File: src/rtl/rom_arbiter_pkg.sv
// rom_arb_pkg: shared defaults and helpers for the ROM arbiter slice.
// Latency: n/a (constants and a pure combinational function).
// Backpressure: n/a.
package rom_arb_pkg;

  localparam int NREQ_MAX       = 8;
  localparam int DEF_NREQ       = 2;
  localparam int DEF_ADDR_WIDTH = 7;
  localparam int DEF_DATA_WIDTH = 32;
  localparam int DEF_MEM_LAT    = 1;

  // One-hot to binary index; input assumed one-hot (all-zero yields 0).
  function automatic logic [2:0] onehot_to_index(input logic [NREQ_MAX-1:0] oh);
    logic [2:0] idx;
    idx = '0;
    for (int i = 0; i < NREQ_MAX; i++) begin
      if (oh[i]) idx = idx | 3'(i);
    end
    return idx;
  endfunction

endpackage

File: src/rtl/rom_arbiter_rr_pick.sv
// rr_pick: combinational round-robin picker, scans from ptr_i upward with wrap.
// Latency: 0 cycles (pure combinational).
// Backpressure: none; gnt_o is all-zero when no request is present.
module rr_pick
  import rom_arb_pkg::*;
#(
  parameter int NREQ  = DEF_NREQ,
  parameter int PTR_W = 1
) (
  input  logic [NREQ-1:0]  req_i,
  input  logic [PTR_W-1:0] ptr_i,
  output logic [NREQ-1:0]  gnt_o,
  output logic [PTR_W-1:0] idx_o
);

  logic found;
  int   j;

  // First requester at or after the pointer (modulo NREQ) wins.
  always_comb begin
    gnt_o = '0;
    found = 1'b0;
    j     = 0;
    for (int k = 0; k < NREQ; k++) begin
      j = int'(ptr_i) + k;
      if (j >= NREQ) j = j - NREQ;
      if (!found && req_i[j]) begin
        gnt_o[j] = 1'b1;
        found    = 1'b1;
      end
    end
  end

  assign idx_o = PTR_W'(onehot_to_index(NREQ_MAX'(gnt_o)));

endmodule

File: src/rtl/rom_arbiter.sv
// rom_arbiter: round-robin sharing of one fixed-latency ROM; optional burst lock via ROM_ARB_LOCK_EN.
// Latency: grant/address combinational; rvalid/rdata MEM_LAT cycles after the accepting cycle.
// Backpressure: req held until gnt; one access per cycle, returns in acceptance order.
module rom_arbiter
  import rom_arb_pkg::*;
#(
  parameter int NREQ       = DEF_NREQ,
  parameter int ADDR_WIDTH = DEF_ADDR_WIDTH,
  parameter int DATA_WIDTH = DEF_DATA_WIDTH,
  parameter int MEM_LAT    = DEF_MEM_LAT
) (
  input  logic                       clk,
  input  logic                       rst_n,
  input  logic [NREQ-1:0]            req,
  input  logic [NREQ*ADDR_WIDTH-1:0] addr,
`ifdef ROM_ARB_LOCK_EN
  input  logic [NREQ-1:0]            lock,
`endif
  output logic [NREQ-1:0]            gnt,
  output logic [NREQ-1:0]            rvalid,
  output logic [DATA_WIDTH-1:0]      rdata,
  output logic [ADDR_WIDTH-1:0]      mem_addr,
  input  logic [DATA_WIDTH-1:0]      mem_q
);

  localparam int PTR_W = (NREQ > 1) ? $clog2(NREQ) : 1;

  logic [PTR_W-1:0] ptr_q, ptr_d;
  logic [NREQ-1:0]  rr_gnt;
  logic [PTR_W-1:0] rr_idx;
  logic [PTR_W-1:0] win_idx;
  logic             accept;
  logic             hold;
  logic [NREQ-1:0]  hold_gnt;
  logic [PTR_W-1:0] hold_idx;
  logic [NREQ-1:0]  tag_q [MEM_LAT];

  rr_pick #(.NREQ(NREQ), .PTR_W(PTR_W)) u_pick (
    .req_i (req),
    .ptr_i (ptr_q),
    .gnt_o (rr_gnt),
    .idx_o (rr_idx)
  );

`ifdef ROM_ARB_LOCK_EN
  logic [PTR_W-1:0] own_q;
  logic             own_vld_q;

  // Owner stays locked only while it was accepted last cycle and still requests with lock.
  assign hold     = own_vld_q & req[own_q] & lock[own_q];
  assign hold_gnt = NREQ'(1) << own_q;
  assign hold_idx = own_q;

  // Track who was accepted last cycle; a cycle without acceptance drops ownership.
  always_ff @(posedge clk) begin
    if (!rst_n) begin
      own_q     <= '0;
      own_vld_q <= 1'b0;
    end else begin
      own_q     <= win_idx;
      own_vld_q <= accept;
    end
  end
`else
  assign hold     = 1'b0;
  assign hold_gnt = '0;
  assign hold_idx = '0;
`endif

  // Grant select and address mux; everything held quiet while reset is asserted.
  always_comb begin
    gnt      = rst_n ? (hold ? hold_gnt : rr_gnt) : '0;
    win_idx  = hold ? hold_idx : rr_idx;
    accept   = |gnt;
    mem_addr = accept ? addr[win_idx*ADDR_WIDTH +: ADDR_WIDTH] : '0;
    ptr_d    = ptr_q;
    if (accept && !hold) begin
      ptr_d = (win_idx == PTR_W'(NREQ-1)) ? '0 : win_idx + 1'b1;
    end
  end

  // Pointer register and MEM_LAT-deep one-hot tag pipeline aligned with ROM latency.
  always_ff @(posedge clk) begin
    if (!rst_n) begin
      ptr_q <= '0;
      for (int i = 0; i < MEM_LAT; i++) tag_q[i] <= '0;
    end else begin
      ptr_q    <= ptr_d;
      tag_q[0] <= gnt;
      for (int i = 1; i < MEM_LAT; i++) tag_q[i] <= tag_q[i-1];
    end
  end

  // In-flight returns are suppressed while reset is asserted.
  assign rvalid = rst_n ? tag_q[MEM_LAT-1] : '0;
  assign rdata  = mem_q;

endmodule

File: config.mk
export PLATFORM = ihp-sg13g2
export DESIGN_NAME = rom_arbiter
export DESIGN_NICKNAME = d
export VERILOG_FILES = /design/src/rtl/rom_arbiter_pkg.sv /design/src/rtl/rom_arbiter_rr_pick.sv /design/src/rtl/rom_arbiter.sv
export SDC_FILE = /design/constraint.sdc
export NUM_CORES = 1
export LEC_CHECK = 0
export BUFFER_PORTS_ARGS = -buffer_cell sg13g2_buf_2
export CORE_AREA = 18 18 81 84
export DETAILED_ROUTE_END_ITERATION = 8
export DIE_AREA = 0 0 99 102
export HOLD_SLACK_MARGIN = 0.02
export PLACE_DENSITY = 0.66
export SLEW_MARGIN = 20
export SYNTH_ARGS = -nofsm -noshare
export SYNTH_HDL_FRONTEND = slang
export SYNTH_HIERARCHICAL = 1
export SYNTH_SLANG_ARGS = --single-unit
File: constraint.sdc
create_clock -name clk -period 1.1 [get_ports clk]
set_input_delay 0.22 -clock clk [delete_from_list [all_inputs] [get_ports clk]]
set_output_delay 0.22 -clock clk [all_outputs]
set_load 0.02 [all_outputs]
File: ihp-sg13g2_excerpts/config.mk
# Excerpt of ihp-sg13g2/config.mk
# A value set with ?= is a default, which the design's own settings replace.
export DONT_USE_CELLS += \
sg13g2_lgcp_1 \
sg13g2_sighold \
sg13g2_slgcp_1 \
sg13g2_dfrbp_2
export IO_PLACER_V ?= Metal2
export IO_PLACER_H ?= Metal3
export MIN_ROUTING_LAYER    ?= Metal2
export MAX_ROUTING_LAYER    ?= Metal5
File: ihp-sg13g2_excerpts/tech.lef
# Excerpt of ihp-sg13g2/lef/sg13g2_tech.lef
LAYER Metal2
  TYPE ROUTING ;
  DIRECTION VERTICAL ;
  PITCH 0.48 ;
  WIDTH 0.20 ;
END Metal2
LAYER Metal3
  TYPE ROUTING ;
  DIRECTION HORIZONTAL ;
  PITCH 0.42 ;
  WIDTH 0.20 ;
END Metal3
LAYER Metal4
  TYPE ROUTING ;
  DIRECTION VERTICAL ;
  PITCH 0.48 ;
  WIDTH 0.20 ;
END Metal4
LAYER Metal5
  TYPE ROUTING ;
  DIRECTION HORIZONTAL ;
  PITCH 0.42 ;
  WIDTH 0.20 ;
END Metal5
# Excerpt of ihp-sg13g2/lef/sg13g2_stdcell.lef
SITE CoreSite
  CLASS CORE ;
  SIZE 0.48 BY 3.78 ;
END CoreSite
File: ihp-sg13g2_excerpts/setRC.tcl
# Excerpt of ihp-sg13g2/setRC.tcl
# Resistance in kohm and capacitance in pF, per um of wire. Final timing uses extracted values instead.
set_layer_rc -layer Metal2 -resistance 2.53519E-03 -capacitance 1.69121E-04
set_layer_rc -layer Metal3 -resistance 1.54329E-03 -capacitance 1.82832E-04
set_layer_rc -layer Metal4 -resistance 6.31424E-04 -capacitance 1.66454E-04
set_layer_rc -layer Metal5 -resistance 6.84051E-04 -capacitance 8.57431E-05
set_wire_rc -signal -resistance 2.07259E-03 -capacitance 1.73072E-04
set_wire_rc -clock -resistance 2.48603E-03 -capacitance 1.44812E-04
File: ihp-sg13g2_excerpts/cells.lib
/* Parts of the Liberty data used for synthesis and timing (excerpt, values as in the source). It
   holds, for a selection of cell families, the type with the most total area after synthesis of the
   first run. Some cells of the worst setup path after synthesis of the first run are included.
   Delay tables are given for some arcs of that path, cut to the rows and columns near its slews and
   loads. Of an arc's conditions, only those that set its delay on the path are kept. The other
   tables are samples, cut to their first index points. Everything else is left out. */
/* ihp-sg13g2/lib/sg13g2_stdcell_typ_1p20V_25C.lib */
library (sg13g2_stdcell_typ_1p20V_25C) {
  delay_model : table_lookup;
  capacitive_load_unit (1,pf);
  leakage_power_unit : "1pW";
  time_unit : "1ns";
  voltage_unit : "1V";
  input_threshold_pct_fall : 50;
  input_threshold_pct_rise : 50;
  nom_temperature : 25;
  nom_voltage : 1.2;
  output_threshold_pct_fall : 50;
  output_threshold_pct_rise : 50;
  slew_lower_threshold_pct_fall : 20;
  slew_lower_threshold_pct_rise : 20;
  slew_upper_threshold_pct_fall : 80;
  slew_upper_threshold_pct_rise : 80;
  operating_conditions (sg13g2_stdcell_typ_1p20V_25C) {
    process : 1;
    temperature : 25;
    voltage : 1.2;
  }
  power_lut_template (POWER_7x7ds1) {
    variable_1 : input_transition_time;
    variable_2 : total_output_net_capacitance;
  }
  lu_table_template (TIMING_DELAY_7x7ds1) {
    variable_1 : input_net_transition;
    variable_2 : total_output_net_capacitance;
  }
  cell (sg13g2_a21oi_1) {
    area : 9.072;
    cell_leakage_power : 114.477;
    pin (Y) {
      direction : "output";
      function : "!((A1*A2)+B1)";
      timing () {
        related_pin : "B1";
        timing_sense : negative_unate;
        timing_type : combinational;
        when : "(A1 * !A2)";
        cell_fall (TIMING_DELAY_7x7ds1) {
          index_1 ("0.0966, 0.174, 0.3294, 0.6408");
          index_2 ("0.001, 0.0234, 0.039");
          values ( \
            "0.0440485, 0.120523, 0.158282", \
            "0.0556424, 0.155019, 0.199287", \
            "0.0705636, 0.206756, 0.263456", \
            "0.0902977, 0.282609, 0.35997" \
          );
        }
      }
    }
    pin (A1) {
      direction : "input";
      capacitance : 0.00301392;
      rise_capacitance : 0.00298592;
      fall_capacitance : 0.00304192;
    }
    pin (A2) {
      direction : "input";
      capacitance : 0.00304949;
      rise_capacitance : 0.00309582;
      fall_capacitance : 0.00300316;
    }
    pin (B1) {
      direction : "input";
      capacitance : 0.00287829;
      rise_capacitance : 0.0029488;
      fall_capacitance : 0.00280779;
    }
  }
  cell (sg13g2_and2_1) {
    area : 9.072;
    cell_leakage_power : 137.61;
    pin (X) {
      direction : "output";
      function : "(A*B)";
    }
    pin (A) {
      direction : "input";
      capacitance : 0.00254256;
      rise_capacitance : 0.00254437;
      fall_capacitance : 0.00254074;
    }
    pin (B) {
      direction : "input";
      capacitance : 0.00253612;
      rise_capacitance : 0.0025895;
      fall_capacitance : 0.00248274;
    }
  }
  cell (sg13g2_buf_1) {
    area : 7.2576;
    cell_leakage_power : 110.317;
    pin (X) {
      direction : "output";
      function : "A";
      timing () {
        related_pin : "A";
        timing_sense : positive_unate;
        timing_type : combinational;
        cell_fall (TIMING_DELAY_7x7ds1) {
          index_1 ("0.0186, 0.0966");
          index_2 ("0.001, 0.0234");
          values ( \
            "0.0526983, 0.107891", \
            "0.0854813, 0.142136" \
          );
        }
      }
      internal_power () {
        related_pin : "A";
        rise_power (POWER_7x7ds1) {
          index_1 ("0.0186, 0.0966, 0.174");
          index_2 ("0.001, 0.0234, 0.039");
          values ( \
            "0.00571442, 0.00612442, 0.00611389", \
            "0.00544305, 0.00577911, 0.00585591", \
            "0.00548104, 0.00572757, 0.00573619" \
          );
        }
      }
    }
    pin (A) {
      direction : "input";
      capacitance : 0.00226339;
      rise_capacitance : 0.00229273;
      fall_capacitance : 0.00223405;
    }
  }
  cell (sg13g2_dfrbpq_1) {
    area : 48.9888;
    cell_leakage_power : 510.516;
    pin (Q) {
      direction : "output";
      function : "IQ";
    }
    pin (CLK) {
      direction : "input";
      capacitance : 0.00276968;
      rise_capacitance : 0.00296935;
      fall_capacitance : 0.00253673;
    }
    pin (D) {
      direction : "input";
      capacitance : 0.00141962;
      rise_capacitance : 0.00140953;
      fall_capacitance : 0.00142972;
    }
    pin (RESET_B) {
      direction : "input";
      capacitance : 0.00508666;
      rise_capacitance : 0.00509659;
      fall_capacitance : 0.00507838;
    }
    ff (IQ,IQN) {
      clear : "RESET_B'";
      clocked_on : "CLK";
      next_state : "D";
    }
  }
  cell (sg13g2_nand2b_1) {
    area : 9.072;
    cell_leakage_power : 128.618;
    pin (Y) {
      direction : "output";
      function : "!(!A_N*B)";
      timing () {
        related_pin : "B";
        timing_sense : negative_unate;
        timing_type : combinational;
        cell_fall (TIMING_DELAY_7x7ds1) {
          index_1 ("0.0186, 0.0966, 0.174");
          index_2 ("0.001, 0.0234");
          values ( \
            "0.0378554, 0.132506", \
            "0.0611691, 0.167966", \
            "0.0754259, 0.198831" \
          );
        }
      }
    }
    pin (A_N) {
      direction : "input";
      capacitance : 0.00224218;
      rise_capacitance : 0.0022721;
      fall_capacitance : 0.00221226;
    }
    pin (B) {
      direction : "input";
      capacitance : 0.00302537;
      rise_capacitance : 0.00314371;
      fall_capacitance : 0.00290704;
    }
  }
  cell (sg13g2_o21ai_1) {
    area : 9.072;
    pin (Y) {
      direction : "output";
      function : "!((A1+A2)*B1)";
      timing () {
        related_pin : "A1";
        timing_sense : negative_unate;
        timing_type : combinational;
        cell_rise (TIMING_DELAY_7x7ds1) {
          index_1 ("0.0186, 0.0966");
          index_2 ("0.001, 0.0234");
          values ( \
            "0.0668415, 0.223627", \
            "0.0953483, 0.256032" \
          );
        }
      }
    }
    pin (A1) {
      direction : "input";
      capacitance : 0.00337155;
      rise_capacitance : 0.00346418;
      fall_capacitance : 0.00327892;
    }
    pin (A2) {
      direction : "input";
      capacitance : 0.0033406;
      rise_capacitance : 0.00352754;
      fall_capacitance : 0.00315366;
    }
    pin (B1) {
      direction : "input";
      capacitance : 0.00320963;
      rise_capacitance : 0.00329962;
      fall_capacitance : 0.00311964;
    }
  }
}
# Cells and area after synthesis of the first run, for the excerpt's cell types
[synth_cells_by_type]
columns = ["cell_type", "count", "area_um2"]
rows = [
  ["buf_1", 33, 239.5],
  ["dfrbpq_1", 3, 147.0],
  ["a21oi_1", 8, 72.6],
  ["nand2b_1", 8, 72.6],
  ["and2_1", 7, 63.5],
  ["o21ai_1", 2, 18.1],
  ["types not in the excerpt (6)", 12, 99.8],
  ["total", 73, 713.1],
]

# Cell delays on the worst setup path before layout of the first run
# No wires, ideal clock.
[synth_launch]
path_kind = "input -> output"
port_arrival_ns = 0.2200
[synth_arcs]
columns = ["cell_type", "pins", "edges", "input_transition_ns", "output_load_pF", "arc_delay_ns", "t_out_ns"]
rows = [
  ["nand2b_1", "B to Y", "rise to fall", 0.0000, 0.0025, 0.0384, 0.2584],
  ["and2_1", "B to X", "fall to fall", 0.0310, 0.0159, 0.1048, 0.3631],
  ["buf_1", "A to X", "fall to fall", 0.0586, 0.0140, 0.1020, 0.4652],
  ["o21ai_1", "A1 to Y", "fall to rise", 0.0531, 0.0206, 0.2184, 0.6836],
  ["a21oi_1", "B1 to Y", "rise to fall", 0.2377, 0.0200, 0.1588, 0.8424],
]
[synth_capture]
arrival_ns = 0.8424
required_time_ns = 0.8800
slack_ns = 0.0376

==> results of run 1 <==
[flip-flops by register name, summed over array words and instances (netlist names)]
register,count
tag_q,2
ptr_q,1
[timing repair]
action / CTS / global route
pin swaps: 2 / 3
setup endpoints to repair: 8 / 9
setup buffers: 3 / 1
gates resized for setup: 9 / 7
hold buffers: 0 / 0
[where the power goes]
group	total, mW	internal (mW)	switching, mW
logic	0.138	0.0776	0.0609
registers	0.158	0.156	0.00145
clock network	0.0902	0.0558	0.0342
total	0.386	0.290	0.0966
[final cells by class]
cell class | count | area share [%]
Clock buffer | 3 | 2.87
Clock inverter | 1 | 0.575
Inverter | 1 | 0.575
Multi-Input combinational cell | 34 | 35.1
Sequential cell | 3 | 15.5
Tie cell | 3 | 2.30
Timing Repair Buffer | 36 | 43.1
[cells in the final DEF, fill, tap and decap left out]
cell type,n
sg13g2_nand2_1,6
sg13g2_a21oi_2,4
sg13g2_a21oi_1,4
sg13g2_nand2_2,1
sg13g2_buf_8,6
sg13g2_dfrbpq_1,3
sg13g2_nand2b_1,8
sg13g2_o21ai_1,2
sg13g2_or3_2,1
sg13g2_and2_1,6
sg13g2_tiehi,3
sg13g2_and2_2,1
sg13g2_inv_1,2
sg13g2_buf_1,3
sg13g2_buf_2,30
sg13g2_and3_1,1
[per-stage QoR]
stage	hold slack (ns)	cells	instance area [um^2]
5_1_grt	0.285	81	947
3_5_place_dp	0.427	74	771
2_1_floorplan	0.307	75	728
6_report	0.280	81	947
3_3_place_gp	0.425	74	771
4_1_cts	0.281	81	904
[layer usage]
metal	vias up	part of all wire [%]	track usage [%]
Metal1	210	-	-
Metal2	154	54	5.97
Metal3	0	46	4.50
Metal4	0	0	0.0940
Metal5	-	0	0
[worst reg2reg max path, delay by kind of cell (launching register included)]
kind | cells | stage delay (ns)
AND/OR/NAND/NOR | 4 | 0.43
buffers and inverters | 2 | 0.20
flip-flops | 1 | 0.18
[final timing paths]
kind | end | start | cells past startpoint | slack, ns
max reg2reg | ptr_q$_SDFFE_PN0P_ | ptr_q$_SDFFE_PN0P_ | 6 | 0.19
min reg2reg | tag_q[0][0]$_SDFF_PN0_ | ptr_q$_SDFFE_PN0P_ | 4 | 0.53
min | tag_q[0][0]$_SDFF_PN0_ | rst_n | 2 | 0.28
max | mem_addr[4] | ptr_q$_SDFFE_PN0P_ | 6 | -0.02
[logic make-up (layout without fill, tap and decap cells)]
family                 after synthesis  count (layout)  synth area share (%)
AND/OR/NAND/NOR                     24              24                  30.0
other                                1               3                  1.02
buffers and inverters               35              41                  35.6
AO/OA/AOI/OAI                       10              10                  12.7
flip-flops                           3               3                  20.6
==> results.rst, run 1 <==
.. list-table::
   :header-rows: 1

   * - Metric
     - Value
   * - Initial antenna violation count
     - 0
   * - Slew at the pin with the worst max-slew slack
     - 0.103 ns
   * - Synthesized area
     - 713 um^2
   * - Final WS setup
     - -0.0168 ns
   * - Area share of the largest cell type after synthesis
     - approximately a third
   * - Sequential fraction of the synthesis area
     - 20.6%
   * - Power density relative to cell area
     - 408 mW/mm^2
   * - Max-fanout violation count
     - 0
   * - Fin crit period
     - 1.12 ns
   * - Most repeated library cell on the critical path
     - sg13g2_buf_2
   * - Detailed Place HPWL
     - 1650 um
   * - Worst setup skew after layout
     - between 0.001 and 0.0015 ns
   * - Number of distinct library cells after synthesis
     - 12
   * - Via count of the first global-routing pass
     - 403
   * - Starting density of the core
     - 17.8%
   * - Core region area
     - 0.00401 mm^2
   * - Final sum of negative setup slack
     - -0.0669 ns
   * - Tapcells inserted
     - 0
   * - Count of inserted antenna diode cells
     - 0
   * - Via Count
     - 364
   * - Start-to-end type of the worst setup path
     - reg -> out
   * - Most frequent cells after synthesis
     - 33 x sg13g2_buf_1, 8 x sg13g2_a21oi_1, 8 x sg13g2_nand2b_1
   * - Dominant delay contributor by cell family on the critical path
     - buffers and inverters
   * - Dominant synthesized flop cell
     - sg13g2_dfrbpq_1
   * - DR WL Metal4
     - 0 um
   * - Final period utilization
     - 102%
   * - Timing-limited maximum frequency
     - 895 MHz
   * - Area of all sequential standard cells
     - 147 um^2
   * - Kind of end point of the critical path
     - output pin
   * - Total Power Consumption
     - 0.386 mW
   * - Main area contributors after synthesis
     - sg13g2_buf_1 34%, sg13g2_dfrbpq_1 21%, sg13g2_a21oi_1 10%, sg13g2_nand2b_1 10%, sg13g2_and2_1 8.9%
   * - Maximum vdd ir drop
     - about 2100 uV
   * - Width of the chip
     - 99 um
   * - First-pass GRT wire length
     - approximately 2700 um
   * - First DRT Iteration DRCs
     - 10
   * - Violated checks
     - setup timing
   * - Required time of the critical path
     - 0.88 ns
   * - Clock H-tree levels
     - 1
   * - TritonCTS sink count
     - 3
   * - Total buffers and inverters traversed by the critical path
     - 2
   * - Count of fill cells added during filler insertion
     - 301
   * - Critical Path Max Stage Delay
     - 0.18 ns
   * - Row count
     - 17
   * - Post-Place Setup Slack
     - -0.119 ns
   * - Routability-driven placement congestion ratio
     - 0.581
   * - Gate count after technology mapping
     - 73
   * - Antenna-violating nets left
     - 0
   * - Setup repair after global routing missed its margin
     - yes
   * - Clock Root Buffer
     - sg13g2_buf_2
   * - Num CTS Buffers
     - 3
   * - Data arrival time of the worst path
     - around 0.9 ns
   * - Total global routing overflow
     - 0
   * - Number of I/O pins
     - 93
   * - Flop and latch count out of synthesis
     - 3
   * - CTS clock-pin slew for the worst setup and hold paths
     - about 0.030 ns
   * - Cell accounting for the most synthesized area
     - sg13g2_buf_1
   * - Initial DRT Pass Iterations
     - 4
   * - Routed Metal3 length
     - ~910 um
   * - Hold WC Path Type
     - in -> reg
   * - Critical path launch point type
     - flop
   * - Nets@finish
     - about 130
   * - Count of max-cap constraint violations
     - 0
   * - Detailed-route DRC error count
     - 0
   * - Core utilization of the finished layout
     - a little under a quarter
   * - Crit-path slowest cell
     - sg13g2_dfrbpq_1
   * - Series of cell instances along the critical path
     - nand2b_1 > and2_2 > o21ai_1 > buf_2 > a21oi_1 > buf_2
   * - Hold Vio Cnt, Final
     - 0
   * - Source-to-sink clock delay at the later pin of the worst-skew pair
     - roughly 0.13 ns
   * - Global Route Usage Sum
     - approximately 2.6%
   * - Total wirelength of the detailed-routed design
     - just under 2000 um
   * - Clock Tree Buf Depth
     - 2
   * - Average vias per placed instance
     - 4.49
   * - Die outline height
     - 102 um
   * - Number of synthesis warnings
     - 4
   * - Mean instance size in the synthesized netlist
     - 9.77 um^2
   * - Area of the die
     - slightly above 0.01 mm^2
   * - Port Buffer Count
     - 28
   * - Most instantiated library cell after synthesis
     - sg13g2_buf_1
   * - Total count of max-transition violations in the final report
     - 0
   * - Clock tree from TritonCTS
     - done
   * - Total area of multi-input combinational cells
     - 332 um^2
   * - P_leak
     - around 200 nW
   * - Maximum number of pins on one net before global-route repair
     - 9
   * - Number of failing setup endpoints in the final timing report
     - 6
   * - Avg WL per Cell
     - 24.3 um
   * - Post-route Metal2 wirelength
     - ~1100 um
   * - Share of cells above drive strength 1
     - 53.1%
   * - Area added between synthesis and finish
     - 32.8%
   * - Result of the run
     - complete, but fails checks
   * - Critical-path maximum fanout
     - 5
   * - Worst max-slew margin expressed relative to the limit
     - between 90% and 100%
No activity file was read; power rests on OpenSTA's default activity.
==> run 2: changes to the inputs <==
==> constraint.sdc (replaced) <==
create_clock -name clk -period 1.4 [get_ports clk]
set_input_delay 0.28 -clock clk [delete_from_list [all_inputs] [get_ports clk]]
set_output_delay 0.28 -clock clk [all_outputs]
set_load 0.02 [all_outputs]
==> run 2 against run 1 <==
  * The run now ends clean
  * Register-to-register slack gained 0.21 ns
  * Critical path depth unchanged
  * Cell count decreased by 4.9%
  * Critical path type unchanged
  * Critical endpoint is now gnt[1]
==> results.rst, run 2 (same netlist as run 1, synthesis figures left out) <==
.. list-table::
   :header-rows: 1

   * - Metric
     - Value
   * - Share of cells above drive strength 1
     - 42.9% (was 53.1%)
   * - Routed Metal3 length
     - 906 um (unchanged)
   * - Hold_sp
     - rst_n (unchanged)
   * - Starting density of the core
     - 17.8% (unchanged)
   * - Largest Register
     - tag_q (unchanged)
   * - Kind of end point of the critical path
     - output pin (unchanged)
   * - Worst setup path startpoint
     - ptr_q$_SDFFE_PN0P_ (unchanged)
   * - Routability-driven placement congestion ratio
     - 0.583 (was 0.581)
   * - Initial antenna violation count
     - 0 (unchanged)
   * - Slew at the pin with the worst max-slew slack
     - 0.178 ns (was 0.103 ns)
   * - Total global routing overflow
     - 0 (unchanged)
   * - Largest registers in the final layout
     - tag_q: 2 flops, ptr_q: 1 flops (unchanged)
   * - Area added between synthesis and finish
     - 11.7% (was 32.8%)
   * - Avg WL per Cell
     - 24.1 um (was 24.3 um)
   * - CTS clock-pin slew for the worst setup and hold paths
     - 0.03 ns (about the same)
   * - TritonCTS sink count
     - 3 (unchanged)
   * - Tapcells inserted
     - 0 (unchanged)
   * - Clock Root Buffer
     - sg13g2_buf_2 (unchanged)
   * - Count of max-cap constraint violations
     - 0 (unchanged)
   * - Global Route Usage Sum
     - 2.59% (was 2.61%)
   * - P_leak
     - 200 nW (was 196 nW)
   * - Hold WC Path Type
     - in -> reg (unchanged)
   * - Setup repair after global routing missed its margin
     - no (was yes)
   * - Count of inserted antenna diode cells
     - 0 (unchanged)
   * - CTS-repair resized insts
     - 0 (was 9)
   * - Detailed-route DRC error count
     - 0 (unchanged)
   * - Die outline height
     - 102 um (unchanged)
   * - Nets@finish
     - 128 (was 132)
   * - Data arrival time of the worst path
     - 1.00 ns (was 0.90 ns)
   * - Final period utilization
     - 91.4%
   * - Timing-limited maximum frequency
     - 781 MHz
   * - Via Count
     - 362 (was 364)
   * - Maximum number of pins on one net before global-route repair
     - 9 (unchanged)
   * - DR WL Metal4
     - 0 um (unchanged)
   * - Number of I/O pins
     - 93 (unchanged)
   * - Result of the run
     - finished clean (was complete, but fails checks)
   * - First-pass GRT wire length
     - 2630 um (was 2680 um)
   * - Worst setup skew after layout
     - 0.00106 ns (was 0.00122 ns)
   * - Initial DRT Pass Iterations
     - 3 (was 4)
   * - Max-fanout violation count
     - 0 (unchanged)
   * - Leading cell types in the layout, fill and taps excluded
     - 32 x sg13g2_buf_2, 8 x sg13g2_nand2b_1, 8 x sg13g2_a21oi_1 (was 30 x sg13g2_buf_2, 8 x sg13g2_nand2b_1, 6 x sg13g2_and2_1, 6 x sg13g2_nand2_1, 6 x sg13g2_buf_8)
   * - Required time of the critical path
     - 1.12 ns (was 0.88 ns)
   * - Maximum vdd ir drop
     - 672 uV (was 2140 uV)
   * - Number of failing setup endpoints in the final timing report
     - 0 (was 6)
   * - Most common cell after layout, fill and taps aside
     - sg13g2_buf_2 (unchanged)
   * - Total Power Consumption
     - 0.276 mW (was 0.386 mW)
   * - Start of the worst register-to-register path
     - ptr_q$_SDFFE_PN0P_ (unchanged)
   * - Antenna-violating nets left
     - 0 (unchanged)
   * - Num CTS Buffers
     - 3 (unchanged)
   * - Fin crit period
     - around 1.3 ns
   * - Clock tree from TritonCTS
     - done (unchanged)
   * - Width of the chip
     - 99 um (unchanged)
   * - Area of the die
     - 0.0101 mm^2 (unchanged)
   * - Row count
     - 17 (unchanged)
   * - Average vias per placed instance
     - 4.70 (was 4.49)
   * - Post-route Metal2 wirelength
     - 948 um (was 1060 um)
   * - Total wirelength of the detailed-routed design
     - 1850 um (was 1970 um)
   * - Source-to-sink clock delay at the later pin of the worst-skew pair
     - 0.13 ns (about the same)
   * - Hold Vio Cnt, Final
     - 0 (unchanged)
   * - Power density relative to cell area
     - 346 mW/mm^2 (was 408 mW/mm^2)
   * - Worst max-slew margin expressed relative to the limit
     - 92.9% (was 95.9%)
   * - Max FFs per register
     - 2 (unchanged)
   * - Clock H-tree levels
     - 1 (unchanged)
   * - Total count of max-transition violations in the final report
     - 0 (unchanged)
   * - Critical Path Max Stage Delay
     - 0.20 ns (was 0.18 ns)
   * - Critical path launch point type
     - flop (unchanged)
   * - Series of cell instances along the critical path
     - nand2b_1 > and2_1 > buf_1 > buf_1 > and2_1 > buf_2 (was nand2b_1 > and2_2 > o21ai_1 > buf_2 > a21oi_1 > buf_2)
   * - Detailed Place HPWL
     - 1640 um (was 1650 um)
   * - First DRT Iteration DRCs
     - 10 (unchanged)
   * - Critical-path maximum fanout
     - 5 (unchanged)
   * - Clock Tree Buf Depth
     - 2 (unchanged)
   * - Via count of the first global-routing pass
     - 367 (was 403)
   * - Final sum of negative setup slack
     - 0 ns (was -0.0669 ns)
   * - Core region area
     - 0.00401 mm^2 (unchanged)
   * - Start-to-end type of the worst setup path
     - reg -> out (unchanged)
   * - Crit-path slowest cell
     - sg13g2_dfrbpq_1 (unchanged)
   * - Port Buffer Count
     - 28 (unchanged)
==> run 2: changes by cell type in the layout (fill, tap and decap cells not counted), sizes merged <==
cell,before,now
buf,39,35
==> run 2: area by class of cell <==
cell class | count | area (um^2)
fill | 318 | 3210
clock inverter | 1 | 5.44
multi-input combinational | 34 | 305
sequential | 3 | 147
tie | 3 | 21.8
timing repair buffer | 32 | 285
clock buffer | 3 | 27.2
inverter | 1 | 5.44
==> run 2: metal layers <==
layer / track usage [%] / part of all wire [%] / vias to the layer above
Metal1: - / - / 202
Metal2: 5.78 / 51 / 160
Metal3: 4.57 / 49 / 0
Metal4: 0.0940 / 0 / 0
Metal5: 0 / 0 / -
==> run 2: worst paths after layout <==
kind | slack [ns] | end | cells after the start
min reg2reg | 0.44 | tag_q[0][0]$_SDFF_PN0_ | 2
max reg2reg | 0.40 | ptr_q$_SDFFE_PN0P_ | 6
min | 0.34 | tag_q[0][0]$_SDFF_PN0_ | 2
max | 0.12 | gnt[1] | 6
==> run 2: critical path, delay by kind of cell (launching register included) <==
kind,cells,cell delay [ns]
DFF,1,0.20
buffers and inverters,3,0.36
and+or+nand+nor,3,0.31
==> run 2: stage by stage <==
step / util, % / hold WS (ns) / cells / worst slack [ns] / area [um^2]
5_1_grt: 19.9 / 0.335 / 77 / 0.0162 / 797
3_5_place_dp: 18.8 / 0.437 / 72 / 0.0689 / 755
2_1_floorplan: - / 0.367 / 75 / 0.218 / 728
3_3_place_gp: 18.8 / 0.429 / 72 / 0.124 / 755
6_report: 19.9 / 0.339 / 77 / 0.120 / 797
4_1_cts: 19.6 / 0.338 / 76 / 0.0450 / 787
==> run 2: what timing repair did <==
action / 4_1_cts / 5_1_grt
setup buffers: 0 / 1
setup endpoints to repair: 0 / 7
hold buffers: 0 / 0
==> run 2: power by group <==
| part | switching [mW] | internal, mW | total, mW |
|---|---|---|---|
| Sequential | 0.00164 | 0.123 | 0.125 |
| Clock | 0.0260 | 0.0438 | 0.0700 |
| Combinational | 0.0408 | 0.0402 | 0.0810 |
